The PDK used here is IHP SG13G2 with a modified .lib file: the timing, capacitance and power values were changed, while the .lef, .gds and wire RC files are unchanged. All results below are for the modified .lib, and differ from what the original PDK gives.

`config.mk`:
```
export PLATFORM = ihp-sg13g2
export DESIGN_NAME = alu_mul_seq
export DESIGN_NICKNAME = d
export VERILOG_FILES = /design/src/rtl/alu_mul_seq.sv
export SDC_FILE = /design/constraint.sdc
export NUM_CORES = 1
export LEC_CHECK = 0
export ABC_CLOCK_PERIOD_IN_PS = 1300
export BUFFER_PORTS_ARGS = -buffer_cell sg13g2_buf_2
export CAP_MARGIN = 5
export CORE_MARGIN = 25
export CORE_UTILIZATION = 45
export DETAILED_ROUTE_END_ITERATION = 8
export LIB_FILES = /design/modified/sg13g2_stdcell_typ_1p20V_25C.lib
export PLACE_DENSITY = 0.71
export SLEW_MARGIN = 20
export SYNTH_ARGS = -nofsm -noshare
export SYNTH_HDL_FRONTEND = slang
export SYNTH_SLANG_ARGS = --single-unit
```
`constraint.sdc`:
```
create_clock -name clk -period 1.3 [get_ports clk]
set_input_delay 0.065 -clock clk [delete_from_list [all_inputs] [get_ports clk]]
set_output_delay 0.065 -clock clk [all_outputs]
set_load 0.01 [all_outputs]
```
`src/rtl/alu_mul_seq.sv`:
```
// Sequential 8x8 unsigned shift-and-add multiplier that borrows the shared ALU for
// every add and shift. Optional product flags are enabled with ALU_MUL_FLAGS_EN.
module alu_mul_seq #(
  parameter int WIDTH = 8
) (
  input  logic                 clk,
  input  logic                 rst,
  input  logic                 start,
  input  logic [WIDTH-1:0]     mcand,
  input  logic [WIDTH-1:0]     mplier,
  output logic                 busy,
  output logic                 done,
  output logic [2*WIDTH-1:0]   product,
  output logic [WIDTH-1:0]     alu_a,
  output logic [WIDTH-1:0]     alu_b,
  output logic [1:0]           alu_op,
  input  logic [WIDTH-1:0]     alu_result,
  input  logic                 alu_carry
`ifdef ALU_MUL_FLAGS_EN
  ,
  output logic                 prod_hi_nz,
  output logic                 prod_zero
`endif
);

  localparam int CNT_W = $clog2(WIDTH);
  localparam logic [CNT_W-1:0] CNT_LAST = CNT_W'(WIDTH - 1);

  localparam logic [1:0] OP_SHL = 2'b00;
  localparam logic [1:0] OP_SHR = 2'b01;
  localparam logic [1:0] OP_ADD = 2'b10;

  typedef enum logic [1:0] {
    S_IDLE  = 2'b00,
    S_ADD   = 2'b01,
    S_SHIFT = 2'b10,
    S_DONE  = 2'b11
  } state_t;

  state_t               state_q, state_d;
  logic [WIDTH-1:0]     p_q, p_d;
  logic [WIDTH-1:0]     q_q, q_d;
  logic [WIDTH-1:0]     m_q, m_d;
  logic [CNT_W-1:0]     cnt_q, cnt_d;
  logic                 c_add_q, c_add_d;
  logic                 busy_q, busy_d;
  logic                 done_q, done_d;
  logic [2*WIDTH-1:0]   product_q, product_d;
  logic [WIDTH-1:0]     alu_a_q, alu_a_d;
  logic [WIDTH-1:0]     alu_b_q, alu_b_d;
  logic [1:0]           alu_op_q, alu_op_d;
`ifdef ALU_MUL_FLAGS_EN
  logic                 prod_hi_nz_q, prod_hi_nz_d;
  logic                 prod_zero_q, prod_zero_d;
`endif

  always_comb begin
    state_d   = state_q;
    p_d       = p_q;
    q_d       = q_q;
    m_d       = m_q;
    cnt_d     = cnt_q;
    c_add_d   = c_add_q;
    product_d = product_q;
    busy_d    = 1'b0;
    done_d    = 1'b0;
    alu_a_d   = '0;
    alu_b_d   = '0;
    alu_op_d  = OP_SHL;
`ifdef ALU_MUL_FLAGS_EN
    prod_hi_nz_d = prod_hi_nz_q;
    prod_zero_d  = prod_zero_q;
`endif

    case (state_q)
      S_IDLE: begin
        if (start) begin
          p_d     = '0;
          q_d     = mplier;
          m_d     = mcand;
          cnt_d   = '0;
          c_add_d = 1'b0;
          state_d = S_ADD;
        end
      end
      S_ADD: begin
        p_d     = alu_result;
        c_add_d = alu_carry;
        state_d = S_SHIFT;
      end
      S_SHIFT: begin
        // The ALU shift drops the add carry, so it is reinserted as the new MSB of P.
        p_d     = {c_add_q, alu_result[WIDTH-2:0]};
        q_d     = {alu_carry, q_q[WIDTH-1:1]};
        cnt_d   = cnt_q + CNT_W'(1);
        state_d = (cnt_q == CNT_LAST) ? S_DONE : S_ADD;
      end
      S_DONE: begin
        state_d = S_IDLE;
      end
      default: begin
        state_d = S_IDLE;
      end
    endcase

    // Outputs are registered, so they are derived from the state being entered.
    case (state_d)
      S_ADD: begin
        busy_d   = 1'b1;
        alu_op_d = OP_ADD;
        alu_a_d  = p_d;
        alu_b_d  = q_d[0] ? m_d : '0;
      end
      S_SHIFT: begin
        busy_d   = 1'b1;
        alu_op_d = OP_SHR;
        alu_a_d  = p_d;
      end
      S_DONE: begin
        done_d = 1'b1;
      end
      default: begin
        busy_d = 1'b0;
      end
    endcase

    if (state_q == S_SHIFT && state_d == S_DONE) begin
      product_d = {p_d, q_d};
`ifdef ALU_MUL_FLAGS_EN
      prod_hi_nz_d = |p_d;
      prod_zero_d  = ~|{p_d, q_d};
`endif
    end
  end

  always_ff @(posedge clk or posedge rst) begin
    if (rst) begin
      state_q   <= S_IDLE;
      p_q       <= '0;
      q_q       <= '0;
      m_q       <= '0;
      cnt_q     <= '0;
      c_add_q   <= 1'b0;
      busy_q    <= 1'b0;
      done_q    <= 1'b0;
      product_q <= '0;
      alu_a_q   <= '0;
      alu_b_q   <= '0;
      alu_op_q  <= OP_SHL;
`ifdef ALU_MUL_FLAGS_EN
      prod_hi_nz_q <= 1'b0;
      prod_zero_q  <= 1'b0;
`endif
    end else begin
      state_q   <= state_d;
      p_q       <= p_d;
      q_q       <= q_d;
      m_q       <= m_d;
      cnt_q     <= cnt_d;
      c_add_q   <= c_add_d;
      busy_q    <= busy_d;
      done_q    <= done_d;
      product_q <= product_d;
      alu_a_q   <= alu_a_d;
      alu_b_q   <= alu_b_d;
      alu_op_q  <= alu_op_d;
`ifdef ALU_MUL_FLAGS_EN
      prod_hi_nz_q <= prod_hi_nz_d;
      prod_zero_q  <= prod_zero_d;
`endif
    end
  end

  assign busy    = busy_q;
  assign done    = done_q;
  assign product = product_q;
  assign alu_a   = alu_a_q;
  assign alu_b   = alu_b_q;
  assign alu_op  = alu_op_q;
`ifdef ALU_MUL_FLAGS_EN
  assign prod_hi_nz = prod_hi_nz_q;
  assign prod_zero  = prod_zero_q;
`endif

endmodule

```
`ihp-sg13g2_excerpts/config.mk`:
```
# Some lines of ihp-sg13g2/config.mk
# The design's config.mk overrides what is set with ?=.
export DONT_USE_CELLS += \
sg13g2_lgcp_1 \
sg13g2_sighold \
sg13g2_slgcp_1 \
sg13g2_dfrbp_2
export CORE_MARGIN ?= 17.5
export PLACE_DENSITY ?= 0.65
export MIN_ROUTING_LAYER    ?= Metal2
export MAX_ROUTING_LAYER    ?= Metal5
```
`ihp-sg13g2_excerpts/tech.lef`:
```
# Some lines of ihp-sg13g2/lef/sg13g2_tech.lef
LAYER Metal1
  TYPE ROUTING ;
  DIRECTION HORIZONTAL ;
  PITCH 0.42 ;
  WIDTH 0.16 ;
END Metal1
LAYER Metal2
  TYPE ROUTING ;
  DIRECTION VERTICAL ;
  PITCH 0.48 ;
  WIDTH 0.20 ;
END Metal2
LAYER Metal3
  TYPE ROUTING ;
  DIRECTION HORIZONTAL ;
  PITCH 0.42 ;
  WIDTH 0.20 ;
END Metal3
LAYER Metal4
  TYPE ROUTING ;
  DIRECTION VERTICAL ;
  PITCH 0.48 ;
  WIDTH 0.20 ;
END Metal4
LAYER Metal5
  TYPE ROUTING ;
  DIRECTION HORIZONTAL ;
  PITCH 0.42 ;
  WIDTH 0.20 ;
END Metal5
# Some lines of ihp-sg13g2/lef/sg13g2_stdcell.lef
SITE CoreSite
  CLASS CORE ;
  SIZE 0.48 BY 3.78 ;
END CoreSite
```
`ihp-sg13g2_excerpts/setRC.tcl`:
```
# Some lines of ihp-sg13g2/setRC.tcl
# kohm/um and pF/um, for estimates until the routed wires are extracted.
set_layer_rc -layer Metal2 -resistance 2.53519E-03 -capacitance 1.69121E-04
set_layer_rc -layer Metal3 -resistance 1.54329E-03 -capacitance 1.82832E-04
set_layer_rc -layer Metal4 -resistance 6.31424E-04 -capacitance 1.66454E-04
set_layer_rc -layer Metal5 -resistance 6.84051E-04 -capacitance 8.57431E-05
set_wire_rc -signal -resistance 2.07259E-03 -capacitance 1.73072E-04
set_wire_rc -clock -resistance 2.48603E-03 -capacitance 1.44812E-04
```
`ihp-sg13g2_excerpts/modified/cells.lib`:
```
/* modified .lib: these are not the original PDK's values */
/* An excerpt, not the whole library; the values are the modified ones that the flow read. Cells:
   for some kinds of gate, the type with the most total area after synthesis of run 1. It also
   covers part of the worst setup path after layout of run 1. Delay tables are given for some arcs
   of that path, cut to the rows and columns near its slews and loads. Where several tables fit an
   arc's edges, the slowest sets its delay; tables that set no delay on this path are left out.
   Further tables are examples, with their first few index points only. Everything else is left out.
   */
/* /design/modified/sg13g2_stdcell_typ_1p20V_25C.lib (modified) */
library (sg13g2_stdcell_typ_1p20V_25C) {
  delay_model : table_lookup;
  capacitive_load_unit (1,pf);
  leakage_power_unit : "1pW";
  time_unit : "1ns";
  voltage_unit : "1V";
  input_threshold_pct_fall : 50;
  input_threshold_pct_rise : 50;
  nom_voltage : 1.2;
  output_threshold_pct_fall : 50;
  output_threshold_pct_rise : 50;
  slew_lower_threshold_pct_fall : 20;
  slew_lower_threshold_pct_rise : 20;
  slew_upper_threshold_pct_fall : 80;
  slew_upper_threshold_pct_rise : 80;
  power_lut_template (POWER_7x7ds1) {
    variable_1 : input_transition_time;
    variable_2 : total_output_net_capacitance;
  }
  lu_table_template (TIMING_DELAY_7x7ds1) {
    variable_1 : input_net_transition;
    variable_2 : total_output_net_capacitance;
  }
  power_lut_template (passive_POWER_7x1ds1) {
    variable_1 : input_transition_time;
  }
  cell (sg13g2_a221oi_1) {
    area : 14.5152;
    cell_leakage_power : 86.8208;
    pin (Y) {
      direction : "output";
      function : "!((A1*A2)+(B1*B2)+C1)";
      timing () {
        related_pin : "A1";
        timing_sense : negative_unate;
        timing_type : combinational;
        cell_rise (TIMING_DELAY_7x7ds1) {
          index_1 ("0.0186, 0.0966");
          index_2 ("0.001, 0.0234, 0.039");
          values ( \
            "0.0918394, 0.264321, 0.382632", \
            "0.116218, 0.290508, 0.409113" \
          );
        }
      }
    }
    pin (A1) {
      direction : "input";
      capacitance : 0.00391585;
    }
    pin (A2) {
      direction : "input";
      capacitance : 0.00396326;
    }
    pin (B1) {
      direction : "input";
      capacitance : 0.00386038;
    }
    pin (B2) {
      direction : "input";
      capacitance : 0.00398718;
    }
    pin (C1) {
      direction : "input";
      capacitance : 0.00376979;
    }
  }
  cell (sg13g2_and2_1) {
    area : 9.072;
    cell_leakage_power : 116.969;
    pin (X) {
      direction : "output";
      function : "(A*B)";
      timing () {
        related_pin : "A";
        timing_sense : positive_unate;
        timing_type : combinational;
        cell_rise (TIMING_DELAY_7x7ds1) {
          index_1 ("0.0186, 0.0966, 0.174");
          index_2 ("0.001, 0.0234, 0.039");
          values ( \
            "0.0477342, 0.097259, 0.128725", \
            "0.0709108, 0.121136, 0.152548", \
            "0.0861199, 0.13694, 0.168515" \
          );
        }
      }
    }
    pin (A) {
      direction : "input";
      capacitance : 0.00343246;
    }
    pin (B) {
      direction : "input";
      capacitance : 0.00342376;
    }
  }
  cell (sg13g2_buf_1) {
    area : 7.2576;
    pin (X) {
      direction : "output";
      function : "A";
      timing () {
        related_pin : "A";
        timing_sense : positive_unate;
        timing_type : combinational;
        cell_rise (TIMING_DELAY_7x7ds1) {
          index_1 ("0.0966, 0.174");
          index_2 ("0.0234, 0.039, 0.0648, 0.108");
          values ( \
            "0.143259, 0.18516, 0.254102, 0.369623", \
            "0.163948, 0.205769, 0.274828, 0.390194" \
          );
        }
      }
    }
    pin (A) {
      direction : "input";
      capacitance : 0.00334982;
    }
  }
  cell (sg13g2_buf_8) {
    area : 23.5872;
    cell_leakage_power : 380.98;
    pin (X) {
      direction : "output";
      function : "A";
    }
    pin (A) {
      direction : "input";
      capacitance : 0.0126774;
    }
  }
  cell (sg13g2_dfrbpq_1) {
    area : 48.9888;
    cell_leakage_power : 367.572;
    pin (Q) {
      direction : "output";
      function : "IQ";
      timing () {
        related_pin : "CLK";
        timing_sense : non_unate;
        timing_type : rising_edge;
        cell_rise (TIMING_DELAY_7x7ds1) {
          index_1 ("0.0186, 0.0966");
          index_2 ("0.001, 0.0234, 0.039, 0.0648");
          values ( \
            "0.101603, 0.144011, 0.172167, 0.218882", \
            "0.126024, 0.168806, 0.197037, 0.24352" \
          );
        }
      }
    }
    pin (CLK) {
      direction : "input";
      capacitance : 0.00299125;
      internal_power () {
        rise_power (passive_POWER_7x1ds1) {
          index_1 ("0.0186, 0.0966");
          values ( \
            "0.0112677, 0.0108737" \
          );
        }
      }
    }
    pin (D) {
      direction : "input";
      capacitance : 0.00153319;
    }
    pin (RESET_B) {
      direction : "input";
      capacitance : 0.00549359;
    }
    ff (IQ,IQN) {
      clear : "RESET_B'";
      clocked_on : "CLK";
      next_state : "D";
    }
  }
  cell (sg13g2_inv_1) {
    area : 5.4432;
    cell_leakage_power : 35.2818;
    pin (Y) {
      direction : "output";
      function : "!(A)";
      timing () {
        related_pin : "A";
        timing_sense : negative_unate;
        timing_type : combinational;
        cell_rise (TIMING_DELAY_7x7ds1) {
          index_1 ("0.0186, 0.0966");
          index_2 ("0.001, 0.0234, 0.039");
          values ( \
            "0.0172743, 0.0713134, 0.107635", \
            "0.0334601, 0.106998, 0.144767" \
          );
        }
      }
    }
    pin (A) {
      direction : "input";
      capacitance : 0.00324022;
    }
  }
  cell (sg13g2_mux2_1) {
    area : 18.144;
    cell_leakage_power : 110.853;
    pin (X) {
      direction : "output";
      function : "(!S*A0)+(S*A1)";
      timing () {
        related_pin : "A0";
        timing_sense : positive_unate;
        timing_type : combinational;
        cell_rise (TIMING_DELAY_7x7ds1) {
          index_1 ("0.0186, 0.0966");
          index_2 ("0.001, 0.0234");
          values ( \
            "0.0847611, 0.160528", \
            "0.122863, 0.198986" \
          );
        }
      }
      internal_power () {
        related_pin : "S";
        rise_power (POWER_7x7ds1) {
          index_1 ("0.0186, 0.0966, 0.174");
          index_2 ("0.001, 0.0234, 0.039");
          values ( \
            "0.0108921, 0.0113488, 0.0113818", \
            "0.0107825, 0.0112161, 0.0112862", \
            "0.0107451, 0.0110937, 0.0111676" \
          );
        }
      }
    }
    pin (A0) {
      direction : "input";
      capacitance : 0.00347569;
    }
    pin (A1) {
      direction : "input";
      capacitance : 0.00360576;
    }
    pin (S) {
      direction : "input";
      capacitance : 0.00631289;
    }
  }
  cell (sg13g2_nand3_1) {
    area : 9.072;
    cell_leakage_power : 54.9264;
    pin (Y) {
      direction : "output";
      function : "!(A*B*C)";
      timing () {
        related_pin : "A";
        timing_sense : negative_unate;
        timing_type : combinational;
        cell_rise (TIMING_DELAY_7x7ds1) {
          index_1 ("0.0186, 0.0966, 0.174");
          index_2 ("0.001, 0.0234");
          values ( \
            "0.0189578, 0.0661465", \
            "0.0364777, 0.0979523", \
            "0.0451715, 0.123227" \
          );
        }
      }
    }
    pin (A) {
      direction : "input";
      capacitance : 0.00285097;
    }
    pin (B) {
      direction : "input";
      capacitance : 0.0029794;
    }
    pin (C) {
      direction : "input";
      capacitance : 0.00294938;
    }
  }
  cell (sg13g2_nor2b_1) {
    area : 9.072;
    cell_leakage_power : 85.9703;
    pin (Y) {
      direction : "output";
      function : "!(A+!B_N)";
      timing () {
        related_pin : "A";
        timing_sense : negative_unate;
        timing_type : combinational;
        cell_rise (TIMING_DELAY_7x7ds1) {
          index_1 ("0.0186, 0.0966, 0.174");
          index_2 ("0.001, 0.0234, 0.039");
          values ( \
            "0.0367349, 0.174812, 0.268586", \
            "0.0605843, 0.211494, 0.305389", \
            "0.073441, 0.246274, 0.341649" \
          );
        }
      }
    }
    pin (A) {
      direction : "input";
      capacitance : 0.00356665;
    }
    pin (B_N) {
      direction : "input";
      capacitance : 0.00276443;
    }
  }
  cell (sg13g2_o21ai_1) {
    area : 9.072;
    cell_leakage_power : 101.312;
    pin (Y) {
      direction : "output";
      function : "!((A1+A2)*B1)";
      timing () {
        related_pin : "A1";
        timing_sense : negative_unate;
        timing_type : combinational;
        cell_fall (TIMING_DELAY_7x7ds1) {
          index_1 ("0.174, 0.3294");
          index_2 ("0.001, 0.0234");
          values ( \
            "0.0656168, 0.150598", \
            "0.0813731, 0.185821" \
          );
        }
      }
      timing () {
        related_pin : "B1";
        timing_sense : negative_unate;
        timing_type : combinational;
        when : "(!A1 * A2)";
        cell_rise (TIMING_DELAY_7x7ds1) {
          index_1 ("0.0186, 0.0966, 0.174");
          index_2 ("0.001, 0.0234");
          values ( \
            "0.0191342, 0.07582", \
            "0.0364942, 0.107497", \
            "0.045634, 0.133918" \
          );
        }
      }
      internal_power () {
        related_pin : "B1";
        rise_power (POWER_7x7ds1) {
          index_1 ("0.0186, 0.0966");
          index_2 ("0.001, 0.0234");
          values ( \
            "0.0025029, 0.00326191", \
            "0.00227624, 0.00291308" \
          );
        }
      }
    }
    pin (A1) {
      direction : "input";
      capacitance : 0.00438302;
    }
    pin (A2) {
      direction : "input";
      capacitance : 0.00434278;
    }
    pin (B1) {
      direction : "input";
      capacitance : 0.00417252;
    }
  }
  cell (sg13g2_or2_1) {
    area : 9.072;
    cell_leakage_power : 93.0649;
    pin (X) {
      direction : "output";
      function : "(A+B)";
      timing () {
        related_pin : "A";
        timing_sense : positive_unate;
        timing_type : combinational;
        cell_rise (TIMING_DELAY_7x7ds1) {
          index_1 ("0.0186, 0.0966");
          index_2 ("0.001, 0.0234, 0.039");
          values ( \
            "0.040584, 0.0880855, 0.119357", \
            "0.0673419, 0.11522, 0.14653" \
          );
        }
      }
    }
    pin (A) {
      direction : "input";
      capacitance : 0.00367844;
    }
    pin (B) {
      direction : "input";
      capacitance : 0.00342271;
    }
  }
}
```
(results with the modified .lib)
======== Word-level counts from Yosys, hierarchy flattened ========
Cells that the tools add are included.
Widths: inputs -> output; s select.
word-level totals
  bits in registers ....................... 66
  logic and storage cells ................. 47
cells by class
  $add $sub $neg .......................... 1
  equality and inequality tests ........... 8
  multiplexer cells ....................... 19
  reductions and logical operators ........ 7
operators with widths
  operator             count
  $mux 8               7
  $pmux 8 s3           1
  $pmux 8 s2           1
  $eq 2x2->1 const B   4
  $pmux 2 s4           1
  $pmux 3 s2           1
  $eq 2x1->1 const B   2
  $mux 2               2
  $pmux 2 s2           1
  $reduce_and 2->1     2
  $reduce_bool 2->1    2
  $add 3x1->3 const B  1
  $eq 3x3->1 const B   1
  $mux 1               3
  $mux 3               1
  $logic_not 2->1      1
  $ne 2x2->1 const B   1
  $pmux 1 s2           1
  $reduce_or 2->1      1
  $logic_and 1x1->1    1

======== Depth between registers and ports, before layout ========
Gate-level depths: netlist of run 1.
  depth in word-level cells ............... 6
  mapped depth ............................ 6
  mapped depth without buffers ............ 3

======== Least setup slack after synthesis of run 1 ========
Ideal clock, no wire load.
  path type ............................... reg2reg
  start point ............................. register state_q[1]
  end point ............................... register product_q[10], in the netlist product[10]
  arrival time ............................ 0.703 ns
  required time ........................... 1.220 ns
  setup slack ............................. 0.517 ns
  stages on the path, launching flop included .. 6
  path buffers ............................ 2
  period minus slack after synthesis ...... 0.783 ns
  path through ............................ dfrbpq_1 > buf_8 > nor2b_2 > and2_1 > buf_8 > mux2_1
on the way
  cells in the longest elaborated chain, start to end .. 4
ends and longest elaborated chain
  what                                      RTL line  source
  from (decl)                               40        state_t state_q, state_d;
  from (signal assigned)                    155       state_q <= state_d;
  $eq 2x2->1, or another cell as far along  75        case (state_q)
  $pmux 2 s4                                75
  $eq 2x2->1                                127       if (state_q == S_SHIFT && state_d == S_DONE) begin
  $logic_and 1x1->1                         127
  to (signal assigned)                      163       product_q <= product_d;
  to (decl)                                 48        logic [2*WIDTH-1:0] product_q, product_d;
Parallel ways exist; a longest one is shown, timed or not.
A chain may end at the register's enable or synchronous reset.

======== Worst setup path after layout of run 1 ========
  start point ............................. register state_q[0]
  end point ............................... register q_q[7]
on the way
  cells in the longest elaborated chain, start to end .. 2
ends and longest elaborated chain
  what                                           RTL line  source
  $eq 2x2->1 or $logic_not 2->1 (tied branches)  75
  $pmux 8 s2 (*)                                 75
  via q_d[7]                                     42        logic [WIDTH-1:0] q_q, q_d;
  to (signal assigned)                           157       q_q <= q_d;
  to (decl)                                      42
Mark *: on every way through the listed nets, which the timed path passes. The rest lies on a longest branch.

======== The excerpt's cells in the synthesized netlist of run 1 ========
instances and area
  library cell      count  area of all instances (µm²)
  dfrbpq_1          58     2,841.4
  o21ai_1           34     308.4
  mux2_1            11     199.6
  nand3_1           17     154.2
  buf_8             6      141.5
  a221oi_1          9      130.6
  nor2b_1           11     99.8
  and2_1            9      81.6
  inv_1             14     76.2
  buf_1             6      43.5
  or2_1             4      36.3
  other types (12)  40     387.9
  all cells         219    4,501.1

======== Slew, load and delay along the final worst setup path of run 1 ========
Loads are pin plus wire capacitance. Wire resistance can move a delay away from a plain table lookup.
launch
  path type ............................... reg2reg
  launch clock arrival .................... 0.3727 ns
arcs
  library cell  pins      edge in and out  wire delay to the input (ns)  input slew (ns)  fanout  output load (pF)  arc delay (ns)
  dfrbpq_1      CLK -> Q  rise -> rise     0.0000                        0.0316           7       0.0357            0.1702
  buf_1         A -> X    rise -> rise     0.0000                        0.0975           6       0.0293            0.1592
  buf_1         A -> X    rise -> rise     0.0002                        0.1202           8       0.0424            0.2002
  buf_1         A -> X    rise -> rise     0.0007                        0.1708           8       0.0487            0.2304
  o21ai_1       A1 -> Y   rise -> fall     0.0004                        0.1950           1       0.0070            0.0911
  o21ai_1       B1 -> Y   fall -> rise     0.0001                        0.0561           1       0.0054            0.0401
at the end point
  arrival time ............................ 1.2653 ns
  required time ........................... 1.5879 ns
  setup slack ............................. 0.3226 ns

(results with the modified .lib)
==> summary.txt, run 1 <==
Power
  • PwrDens: around 1200 nW/um2
  • Power, Total: slightly below 7000 uW
  • Flop pwr share: roughly half
  • Net Sw Frac: 24.5%
  • Clk pwr share: between 20% and 30%
  • Comb pwr share: ~22%
  • Leakage: ~0.21 uW
  • NetSw: 1650 uW
  • Peak VDD IR: 9.75 mV
  • Design internal power: approximately 5000 uW

STA
  • Max-fanout violation count: 1
  • Setup ws final: 323 ps
  • Setup TNS: 0 ps
  • FMAX: between 1 and 1.5 GHz
  • Clk_skew: 4.16 ps
  • Fin. max-slew vios: 0
  • Unrepaired setup endpoints after global routing: no
  • Fin. Hold Viols: 0
  • Least-Margin Pin Slew: about 370 ps
  • Slew HR: 85.2%
  • Final Cycle Share: roughly 75%
  • # setup viols final: 0
  • Crit path time final: 977 ps

CTS
  • Sink Count: 58
  • Root Driver: buf_4
  • Clk slew on worst S/H paths: roughly 30 ps
  • Worst skew pair latency: 370 ps
  • H-Tree Depth: 4
  • Cts bufs inserted: 17
  • CTS tree: done
  • Clock Tree Buf Depth: 2
  • Post-CTS setup repair buffer count: 0

Die
  • Initial Util: 46.1%
  • Well tap count: 0
  • Core Region: 9770 um2
  • IO Pins: 64
  • Chip width: 150 um
  • Core Rows: 26
  • Die area: 22500 um2
  • Chip height: 150 um

Worst setup path
  • Crit path arrival time: 1270 ps
  • Worst-path cell chain: buf_1 -> buf_1 -> buf_1 -> o21ai_1 -> o21ai_1
  • CP max stage delay: around 230 ps
  • Critical path data required time: 1590 ps
  • Slowest CP cell: buf_1
  • Startpoint type of the worst setup path: register
  • Most frequent cell on the critical path: buf_1
  • Critical path class: reg2reg
  • CP Capture Type: register
  • Reg2Reg Setup Slack: 320 ps
  • Register-to-Register Path Depth: 5
  • Critical-path maximum fanout: 8
  • RR Endpoint: q_q[7]
  • Beginning of the worst register-to-register path: state_q[0]

Run status
  • Status: finished with violations
  • Violated checks: max-fanout violations

Placement
  • IO buf count: 63
  • Placed Cells: 290
  • Post-DP HPWL: 6810 um
  • GP Congestion: 0.561
  • Place WS: around 340 ps

Drt
  • DR DRC count: 0
  • Routed vias/inst: 5.84
  • DRT iter0 DRCs: about 140
  • WL per Instance: 27.1 um
  • TritonRoute pass-1 iters: 4
  • Via count: 1981
  • Detail Route Antenna Nets: 0
  • Routed Wire Length: 9170 um

Final layout
  • Layout Utilization: between 60% and 70%
  • N_diodes: 0
  • Proportion of layout cells with a drive suffix above 1: 26.3%
  • Final nets: 363
  • Area delta synth->final: 30.4%
  • Cell Count, Final, Fillers Out: 339

Logic synthesis
  • Syn_nets: 247
  • Top post-synthesis cells by area: dfrbpq_1 (63%), o21ai_1 (6.9%), mux2_1 (4.4%)
  • Mapped Cells: 219
  • Seq cells post-synth: 58
  • Syn. warnings: 1
  • Yosys cell types: 23
  • Largest area contributor in the netlist: dfrbpq_1
  • Register area share after synthesis: 63.1%
  • Netlist Area Pre-Place: about 4500 um2
  • Mean Syn Cell Area: around 21 um2
  • Share of the synthesized area in the top cell type: 63.1%

Global route
  • GRT Util Overall: under 10%
  • Antenna violations before repair: 0
  • Largest net degree at the start of global routing: 17
  • First-pass GRT wire length: 14000 um
  • Vias in the first global route: approximately 2000
  • Global route overflow: 0

Hold path
  • Worst hold path stage count: 4
  • Hold Path Origin: mplier[0]
  • Hold WC Path Type: in2reg
  • Hold EP: alu_b[3]

Flow run
  • Max-cap violations: 0
-- layer usage --
| metal | global-route usage, % | up-vias | routed length [um] | share of wire (%) |
|---|---|---|---|---|
| Metal5 | 0 | - | 0 | 0 |
| Metal4 | 0 | 0 | 121 | 1.3 |
| Metal3 | 8.56 | 32 | 3900 | 42 |
| Metal2 | 15.8 | 906 | 5160 | 56 |
| Metal1 | - | 1043 | - | - |
-- worst max path at each step --
stage | start | to | slack, ps | cells after the start
after global placement | state_q[1] | product[10] | 390 | 4
after floorplan | rst | alu_a[0] | 240 | 1
after global routing | state_q[0] | q_q[7] | 270 | 5
after CTS | state_q[1] | product[12] | 330 | 4
after detailed placement | state_q[1] | product[12] | 340 | 4
final | state_q[0] | q_q[7] | 320 | 5
-- power groups by stage --
stage	sequential [uW]	clock (uW)	combinational, uW
after floorplan	3510	0	1060
after global placement	3510	0	1410
after detailed placement	3530	0	1440
after CTS	3500	1760	1510
after global routing	3550	1850	1640
final	3510	1740	1510
-- critical path: cells and delay by family (launching register included) --
kind / cells / cell delay, ps
DFF: 1 / 170
buffers and inverters: 3 / 590
AOI/OAI and AO/OA: 2 / 130
-- placed cells by master, fill, tap and decap left out, drive strengths merged, types with 10 or more instances in the layout --
| cell type | count |
|---|---|
| dfrbpq | 58 |
| nor2b | 13 |
| nand2 | 10 |
| dlygate4sd3 | 26 |
| buf | 107 |
| nand3 | 17 |
| mux2 | 11 |
| o21ai | 34 |
| a22oi | 10 |
| inv | 20 |
-- layout make-up --
class / count / area (um2)
clock inverters: 6 / 32.7
repair buffers: 116 / 1200
multi-input cells: 128 / 1330
fillers: 496 / 3890
inverters: 14 / 76.2
clock buffers: 17 / 392
flip-flops and latches: 58 / 2840
-- logic make-up (layout without fill, tap and decap cells) --
| group | Yosys count | count (layout) | synth area share (%) |
|---|---|---|---|
| and+or+nand+nor | 61 | 61 | 12.2 |
| AOI/OAI and AO/OA | 56 | 56 | 12.9 |
| muxes | 11 | 11 | 4.43 |
| DFF | 58 | 58 | 63.1 |
| buffers and inverters | 33 | 153 | 7.34 |
-- Yosys cell counts --
cell type,n
a21oi_1,2
a21oi_2,1
a221oi_1,9
a22oi_1,10
and2_1,9
and3_1,1
buf_1,6
buf_2,6
buf_4,1
buf_8,6
dfrbpq_1,58
inv_1,14
mux2_1,11
nand2_1,10
nand2b_1,2
nand3_1,17
nor2_1,3
nor2_2,1
nor2b_1,11
nor2b_2,2
nor3_2,1
o21ai_1,34
or2_1,4
-- metrics by stage --
| step | hold WS [ps] | area (um2) |
|---|---|---|
| final | 191 | 5870 |
| after floorplan | 135 | 4500 |
| after CTS | 176 | 5870 |
| after global routing | 186 | 5870 |
| after detailed placement | 197 | 5020 |
| after global placement | 196 | 5020 |
-- sequential cells by signal (all words and copies together), names as in the netlist --
signal,count
busy,1
m_q,8
cnt_q,3
p_q,1
state_q,2
q_q,7
alu_op,2
alu_a,8
alu_b,8
c_add_q,1
product,16
done,1
-- timing repair --
action                                 4_1_cts  5_1_grt
endpoints found under the hold margin       46        0
gates resized for setup                      0        0
hold buffers                                26        0
Note: power is estimated with default switching activity, not from simulation.
==> run 2: changes to the inputs <==
--- a/config.mk
+++ b/config.mk
@@ -5,7 +5,7 @@
 export SDC_FILE = /design/constraint.sdc
 export NUM_CORES = 1
 export LEC_CHECK = 0
-export ABC_CLOCK_PERIOD_IN_PS = 1300
+export ABC_CLOCK_PERIOD_IN_PS = 1000
 export BUFFER_PORTS_ARGS = -buffer_cell sg13g2_buf_2
 export CAP_MARGIN = 5
 export CORE_MARGIN = 25
==> constraint.sdc (replaced) <==
create_clock -name clk -period 1 [get_ports clk]
set_input_delay 0.05 -clock clk [delete_from_list [all_inputs] [get_ports clk]]
set_output_delay 0.05 -clock clk [all_outputs]
set_load 0.01 [all_outputs]
(results with the modified .lib)
==> summary.txt, run 2 (same netlist as run 1, synthesis figures left out) <==
Die
  • Chip width: 150 um (unchanged)
  • Well tap count: 0 (unchanged)
  • Core Rows: 26 (unchanged)
  • Core Region: 9770 um2 (unchanged)
  • Initial Util: 46.1% (unchanged)
  • Chip height: 150 um (unchanged)
  • IO Pins: 64 (unchanged)
  • Die area: 22500 um2 (unchanged)

CTS
  • CTS tree: done (unchanged)
  • Post-cts sizing count: 0 (unchanged)
  • Worst skew pair latency: 370 ps (about the same)
  • H-Tree Depth: 4 (unchanged)
  • Cts bufs inserted: 17 (unchanged)
  • Clk slew on worst S/H paths: 30 ps (about the same)
  • Clock Tree Buf Depth: 2 (unchanged)
  • Root Driver: buf_4 (unchanged)
  • Sink Count: 58 (unchanged)
  • Post-CTS setup repair buffer count: 0 (unchanged)

Global route
  • Largest net degree at the start of global routing: 17 (unchanged)
  • Global route overflow: 0 (unchanged)
  • GRT Util Overall: 5.86% (was 5.88%)
  • First-pass GRT wire length: 13800 um (was 14000 um)
  • Vias in the first global route: 2024 (was 2032)
  • Antenna violations before repair: 0 (unchanged)

Drt
  • DRT iter0 DRCs: 146 (was 137)
  • WL per Instance: 26.5 um (was 27.1 um)
  • Detail Route Antenna Nets: 0 (unchanged)
  • Via count: 1906 (was 1981)
  • Routed Wire Length: 9080 um (was 9170 um)
  • DR WL Metal3: 4020 um (was 3900 um)
  • DR DRC count: 0 (unchanged)
  • Routed vias/inst: 5.57 (was 5.84)
  • TritonRoute pass-1 iters: 4 (unchanged)
  • Metal4 WL: 101 um (was 121 um)
  • DRT Metal2 WL: 4960 um (was 5160 um)

STA
  • Max-fanout violation count: 1 (unchanged)
  • Min Hold Slack: 167 ps (was 191 ps)
  • FMAX: 1.09 GHz (was 1.02 GHz)
  • Slew HR: 85.5% (was 85.2%)
  • Setup TNS: 0 ps (unchanged)
  • Unrepaired setup endpoints after global routing: no (unchanged)
  • Fin. Hold Viols: 0 (unchanged)
  • Final Cycle Share: 91.8% (was 75.2%)
  • Fin. max-slew vios: 0 (unchanged)
  • # setup viols final: 0 (unchanged)
  • Clk_skew: 5.19 ps (was 4.16 ps)
  • Crit path time final: 918 ps (was 977 ps)
  • Least-Margin Pin Slew: 362 ps (was 372 ps)

Final layout
  • Filler cells: 480 (was 496)
  • Area delta synth->final: 31.3% (was 30.4%)
  • Proportion of layout cells with a drive suffix above 1: 27.8% (was 26.3%)
  • Highest-count cells in the layout ignoring fill and taps: buf_2 (71), dfrbpq_1 (58), o21ai_1 (34) (was buf_2 (67), dfrbpq_1 (58), o21ai_1 (34))
  • Final nets: 366 (was 363)
  • N_diodes: 0 (unchanged)
  • Commonest non-fill, non-tap cell in the layout: buf_2 (unchanged)
  • Max FFs per register: 16 (unchanged)

Placement
  • IO buf count: 63 (unchanged)
  • GP Congestion: 0.549 (was 0.561)
  • Post-DP HPWL: 6840 um (was 6810 um)

Worst setup path
  • CP Capture Type: register (unchanged)
  • Critical path class: reg2reg (unchanged)
  • Critical path data required time: 1280 ps (was 1590 ps)
  • Critical-path maximum fanout: 8 (unchanged)
  • Crit path arrival time: 1200 ps (was 1270 ps)
  • Startpoint type of the worst setup path: register (unchanged)

Run status
  • Status: finished with violations (unchanged)
  • Violated checks: max-fanout violations (unchanged)

Power
  • Leakage: 0.212 uW (was 0.211 uW)
  • Peak VDD IR: 15.0 mV (was 9.75 mV)
  • PwrDens: 1480 nW/um2 (was 1150 nW/um2)

Flow run
  • Max-cap violations: 0 (unchanged)

Hold path
  • Hold WC Path Type: in2reg (unchanged)
-- run 2: metal layers --
metal   GRT usage (%)  part of all wire (%)  vias to the layer above
Metal1              -                     -                     1051
Metal2           14.7                    55                      824
Metal3           9.35                    44                       31
Metal4              0                   1.1                        0
Metal5              0                     0                        -
-- run 2: cell type report --
cell class	instances	area (um2)	share of cell area [%]
flip-flops and latches	58	2840	48.1
inverters	14	78.0	1.32
clock inverters	6	32.7	0.553
multi-input cells	128	1330	22.5
clock buffers	17	392	6.63
repair buffers	119	1240	20.9
-- run 2: power breakdown --
group	internal (uW)	switching, uW
clock network	1490	769
registers	4250	302
logic	909	1040
total	6660	2110
-- run 2: repair_timing --
item                                    in CTS  in global routing
hold endpoints to repair                    48                  0
endpoints found under the setup margin       0                  0
hold buffers                                26                  0
-- run 2: path summary, 6_finish.rpt --
| path | start | end | slack [ps] | cells past startpoint |
|---|---|---|---|---|
| min | mplier[0] | alu_b[6] | 170 | 4 |
| min reg2reg | product[0] | product[0] | 200 | 2 |
| min in group asynchronous | rst | alu_b[4] | 260 | 3 |
| max | state_q[1] | alu_b[7] | 80 | 5 |
| max reg2reg | state_q[1] | alu_b[7] | 80 | 5 |
| max in group asynchronous | rst | product[0] | 400 | 5 |
-- run 2: metrics by stage --
stage               setup slack [ps]  power, uW  instance area (um2)  std cells  utilization (%)
global route                    18.7       9200                 5910        342             60.5
global placement                 129       6430                 5060        293             51.8
CTS                             75.6       8830                 5910        342             60.5
finish                          81.9       8770                 5910        342             60.5
floorplan                        217       5930                 4500        219                -
detailed placement              71.7       6480                 5060        293             51.8
-- run 2: critical path, stage by stage, from the launching register on --
cell	delay (ps)
dfrbpq_1	150
buf_2	140
nor2b_2	150
buf_1	160
nand3_1	100
a221oi_1	130
==> run 3: changes to the inputs <==
--- a/config.mk
+++ b/config.mk
@@ -5,14 +5,14 @@
 export SDC_FILE = /design/constraint.sdc
 export NUM_CORES = 1
 export LEC_CHECK = 0
-export ABC_CLOCK_PERIOD_IN_PS = 1000
+export ABC_CLOCK_PERIOD_IN_PS = 800
 export BUFFER_PORTS_ARGS = -buffer_cell sg13g2_buf_2
 export CAP_MARGIN = 5
 export CORE_MARGIN = 25
 export CORE_UTILIZATION = 45
 export DETAILED_ROUTE_END_ITERATION = 8
 export LIB_FILES = /design/modified/sg13g2_stdcell_typ_1p20V_25C.lib
-export PLACE_DENSITY = 0.71
+export PLACE_DENSITY = 0.74
 export SLEW_MARGIN = 20
 export SYNTH_ARGS = -nofsm -noshare
 export SYNTH_HDL_FRONTEND = slang
==> constraint.sdc (replaced) <==
create_clock -name clk -period 0.8 [get_ports clk]
set_input_delay 0.04 -clock clk [delete_from_list [all_inputs] [get_ports clk]]
set_output_delay 0.04 -clock clk [all_outputs]
set_load 0.01 [all_outputs]
(results with the modified .lib)
==> summary.txt, run 3 (same netlist as run 1, synthesis figures left out) <==
Run status
  • Status: finished with violations (unchanged)
  • Violated checks: max-fanout violations (unchanged)

Drt
  • Detail Route Antenna Nets: 0 (unchanged)
  • DR DRC count: 0 (unchanged)
  • DR WL Metal3: 4140 um (was 4020 um)
  • Via count: 2027 (was 1906)
  • WL per Instance: 26.8 um (was 26.5 um)
  • DRT Metal2 WL: 5220 um (was 4960 um)
  • Routed Wire Length: 9510 um (was 9080 um)
  • Top routing layer in use: Metal4 (unchanged)
  • Routed vias/inst: 5.71 (was 5.57)
  • Metal4 WL: 145 um (was 101 um)
  • TritonRoute pass-1 iters: 4 (unchanged)
  • DRT iter0 DRCs: 149 (was 146)

CTS
  • Cts bufs inserted: 17 (unchanged)
  • Clock Tree Buf Depth: 2 (unchanged)
  • Worst skew pair latency: 380 ps (was 370 ps)
  • H-Tree Depth: 4 (unchanged)
  • Root Driver: buf_4 (unchanged)
  • Clk slew on worst S/H paths: 30 ps (about the same)
  • CTS tree: done (unchanged)
  • Sink Count: 58 (unchanged)

Final layout
  • Cell Count, Final, Fillers Out: 355 (was 342)
  • N_diodes: 0 (unchanged)
  • Filler cells: 469 (was 480)
  • Max FFs per register: 16 (unchanged)
  • Highest-count cells in the layout ignoring fill and taps: buf_2 (75), dfrbpq_1 (56), o21ai_1 (34) (was buf_2 (71), dfrbpq_1 (58), o21ai_1 (34))
  • Area delta synth->final: 36.1% (was 31.3%)
  • Commonest non-fill, non-tap cell in the layout: buf_2 (unchanged)
  • Proportion of layout cells with a drive suffix above 1: 31.0% (was 27.8%)
  • Final nets: 379 (was 366)

Power
  • PwrDens: 1850 nW/um2 (was 1480 nW/um2)
  • Design internal power: 8550 uW (was 6660 uW)
  • Peak VDD IR: 18.6 mV (was 15.0 mV)
  • Leakage: 0.205 uW (was 0.212 uW)
  • Flop pwr share: 50.1% (was 52.0%)
  • NetSw: 2770 uW (was 2110 uW)
  • Net Sw Frac: 24.4% (was 24.1%)
  • Comb pwr share: 24.7% (was 22.2%)
  • Power, Total: 11300 uW (was 8770 uW)
  • Clk pwr share: 25.2% (was 25.8%)

Worst setup path
  • Critical-path maximum fanout: 7 (was 8)
  • Worst-path cell chain: buf_2 -> nor2_2 -> a221oi_1 -> nor3_2 (was buf_2 -> nor2b_2 -> buf_1 -> nand3_1 -> a221oi_1)
  • Slowest CP cell: nor2_2 (was buf_1)
  • Critical path class: reg2reg (unchanged)
  • Crit path arrival time: 1060 ps (was 1200 ps)
  • CP Capture Type: register (unchanged)
  • Startpoint type of the worst setup path: register (unchanged)
  • Critical path data required time: 1090 ps (was 1280 ps)
  • CP max stage delay: 180 ps (was 160 ps)

Global route
  • Antenna violations before repair: 0 (unchanged)
  • Global route overflow: 0 (unchanged)
  • Largest net degree at the start of global routing: 17 (unchanged)
  • First-pass GRT wire length: 13900 um (was 13800 um)
  • Vias in the first global route: 2040 (was 2024)
  • GRT Util Overall: 5.88% (was 5.86%)

STA
  • Fin. max-slew vios: 0 (unchanged)
  • FMAX: 1.30 GHz (was 1.09 GHz)
  • Fin. Hold Viols: 0 (unchanged)
  • Crit path time final: 770 ps (was 918 ps)
  • Final Cycle Share: 96.2% (was 91.8%)
  • Least-Margin Pin Slew: 250 ps (was 362 ps)
  • # setup viols final: 0 (unchanged)
  • Unrepaired setup endpoints after global routing: yes (was no)
  • Max-fanout violation count: 1 (unchanged)
  • Slew HR: 90.0% (was 85.5%)
  • Clk_skew: 4.01 ps (was 5.19 ps)

Placement
  • Placed Cells: 301 (was 293)
  • GP Congestion: 0.548 (was 0.549)
  • IO buf count: 63 (unchanged)
  • Post-DP HPWL: 6760 um (was 6840 um)

Die
  • Initial Util: 46.1% (unchanged)
  • IO Pins: 64 (unchanged)
  • Core Rows: 26 (unchanged)
  • Chip height: 150 um (unchanged)
  • Die area: 22500 um2 (unchanged)
  • Well tap count: 0 (unchanged)
  • Chip width: 150 um (unchanged)
  • Core Region: 9770 um2 (unchanged)

Hold path
  • Hold WC Path Type: in2reg (unchanged)

Flow run
  • Max-cap violations: 0 (unchanged)
run 3: cell types whose count changed in the layout (fill, tap and decap cells not counted), moves of 2 or more:
cell / previous run / this run
buf_8: 16 / 22
dfrbpq_1: 58 / 56
buf_2: 71 / 75
buf_1: 21 / 23
dfrbpq_2: 0 / 2
run 3: metal layers:
metal / up-vias / GRT usage [%]
Metal5: - / 0
Metal4: 0 / 0
Metal3: 32 / 9.15
Metal2: 930 / 15.0
Metal1: 1065 / -
run 3: area by class of cell:
class / count / area, um2 / area share [%]
Timing Repair Buffer: 132 / 1440 / 23.5
Clock inverter: 6 / 32.7 / 0.533
Sequential cell: 58 / 2840 / 46.4
Clock buffer: 17 / 392 / 6.40
Inverter: 14 / 78.0 / 1.27
Multi-Input combinational cell: 128 / 1340 / 21.8
run 3: path summary, 6_finish.rpt:
path	startpoint	to	slack, ps	depth (start not counted)
max	state_q[1]	alu_a[7]	30	4
min	mplier[0]	alu_b[1]	50	5
max reg2reg	state_q[1]	alu_a[7]	30	4
min reg2reg	q_q[3]	product[2]	210	2
max in group asynchronous	rst	product[6]	220	5
min in group asynchronous	rst	alu_b[2]	350	4
run 3: worst max-delay path, delay by kind of cell (launching register included):
family,cells,cell delay (ps)
buffers and inverters,1,120
AOI/OAI and AO/OA,1,140
and+or+nand+nor,2,280
DFF,1,140
run 3: timing repair:
item	4_1_cts	5_1_grt
hold endpoints to repair	63	0
pin swaps	0	5
resized for setup	2	12
setup buffers	1	4
endpoints found under the setup margin	21	34
hold buffers	26	0
run 3: power by group through the flow:
| stage | logic, uW | clock network (uW) | registers (uW) |
|---|---|---|---|
| 2_1_floorplan | 1710 | 0 | 5700 |
| 3_3_place_gp | 2490 | 0 | 5670 |
| 3_5_place_dp | 2530 | 0 | 5700 |
| 4_1_cts | 2660 | 2880 | 5660 |
| 5_1_grt | 3040 | 3030 | 5740 |
| 6_report | 2790 | 2850 | 5680 |
run 3: per-stage QoR:
stage	worst slack [ps]	util (%)	cell area [um2]	hold slack, ps	setup TNS (ps)
2_1_floorplan	16.8	-	4500	110	0
3_3_place_gp	-3.33	53.2	5190	185	-5.94
3_5_place_dp	-38.4	53.2	5190	187	-320
4_1_cts	0.643	62.0	6050	45.2	0
5_1_grt	-12.2	62.7	6130	49.8	-18.5
6_report	30.0	62.7	6130	50.9	0
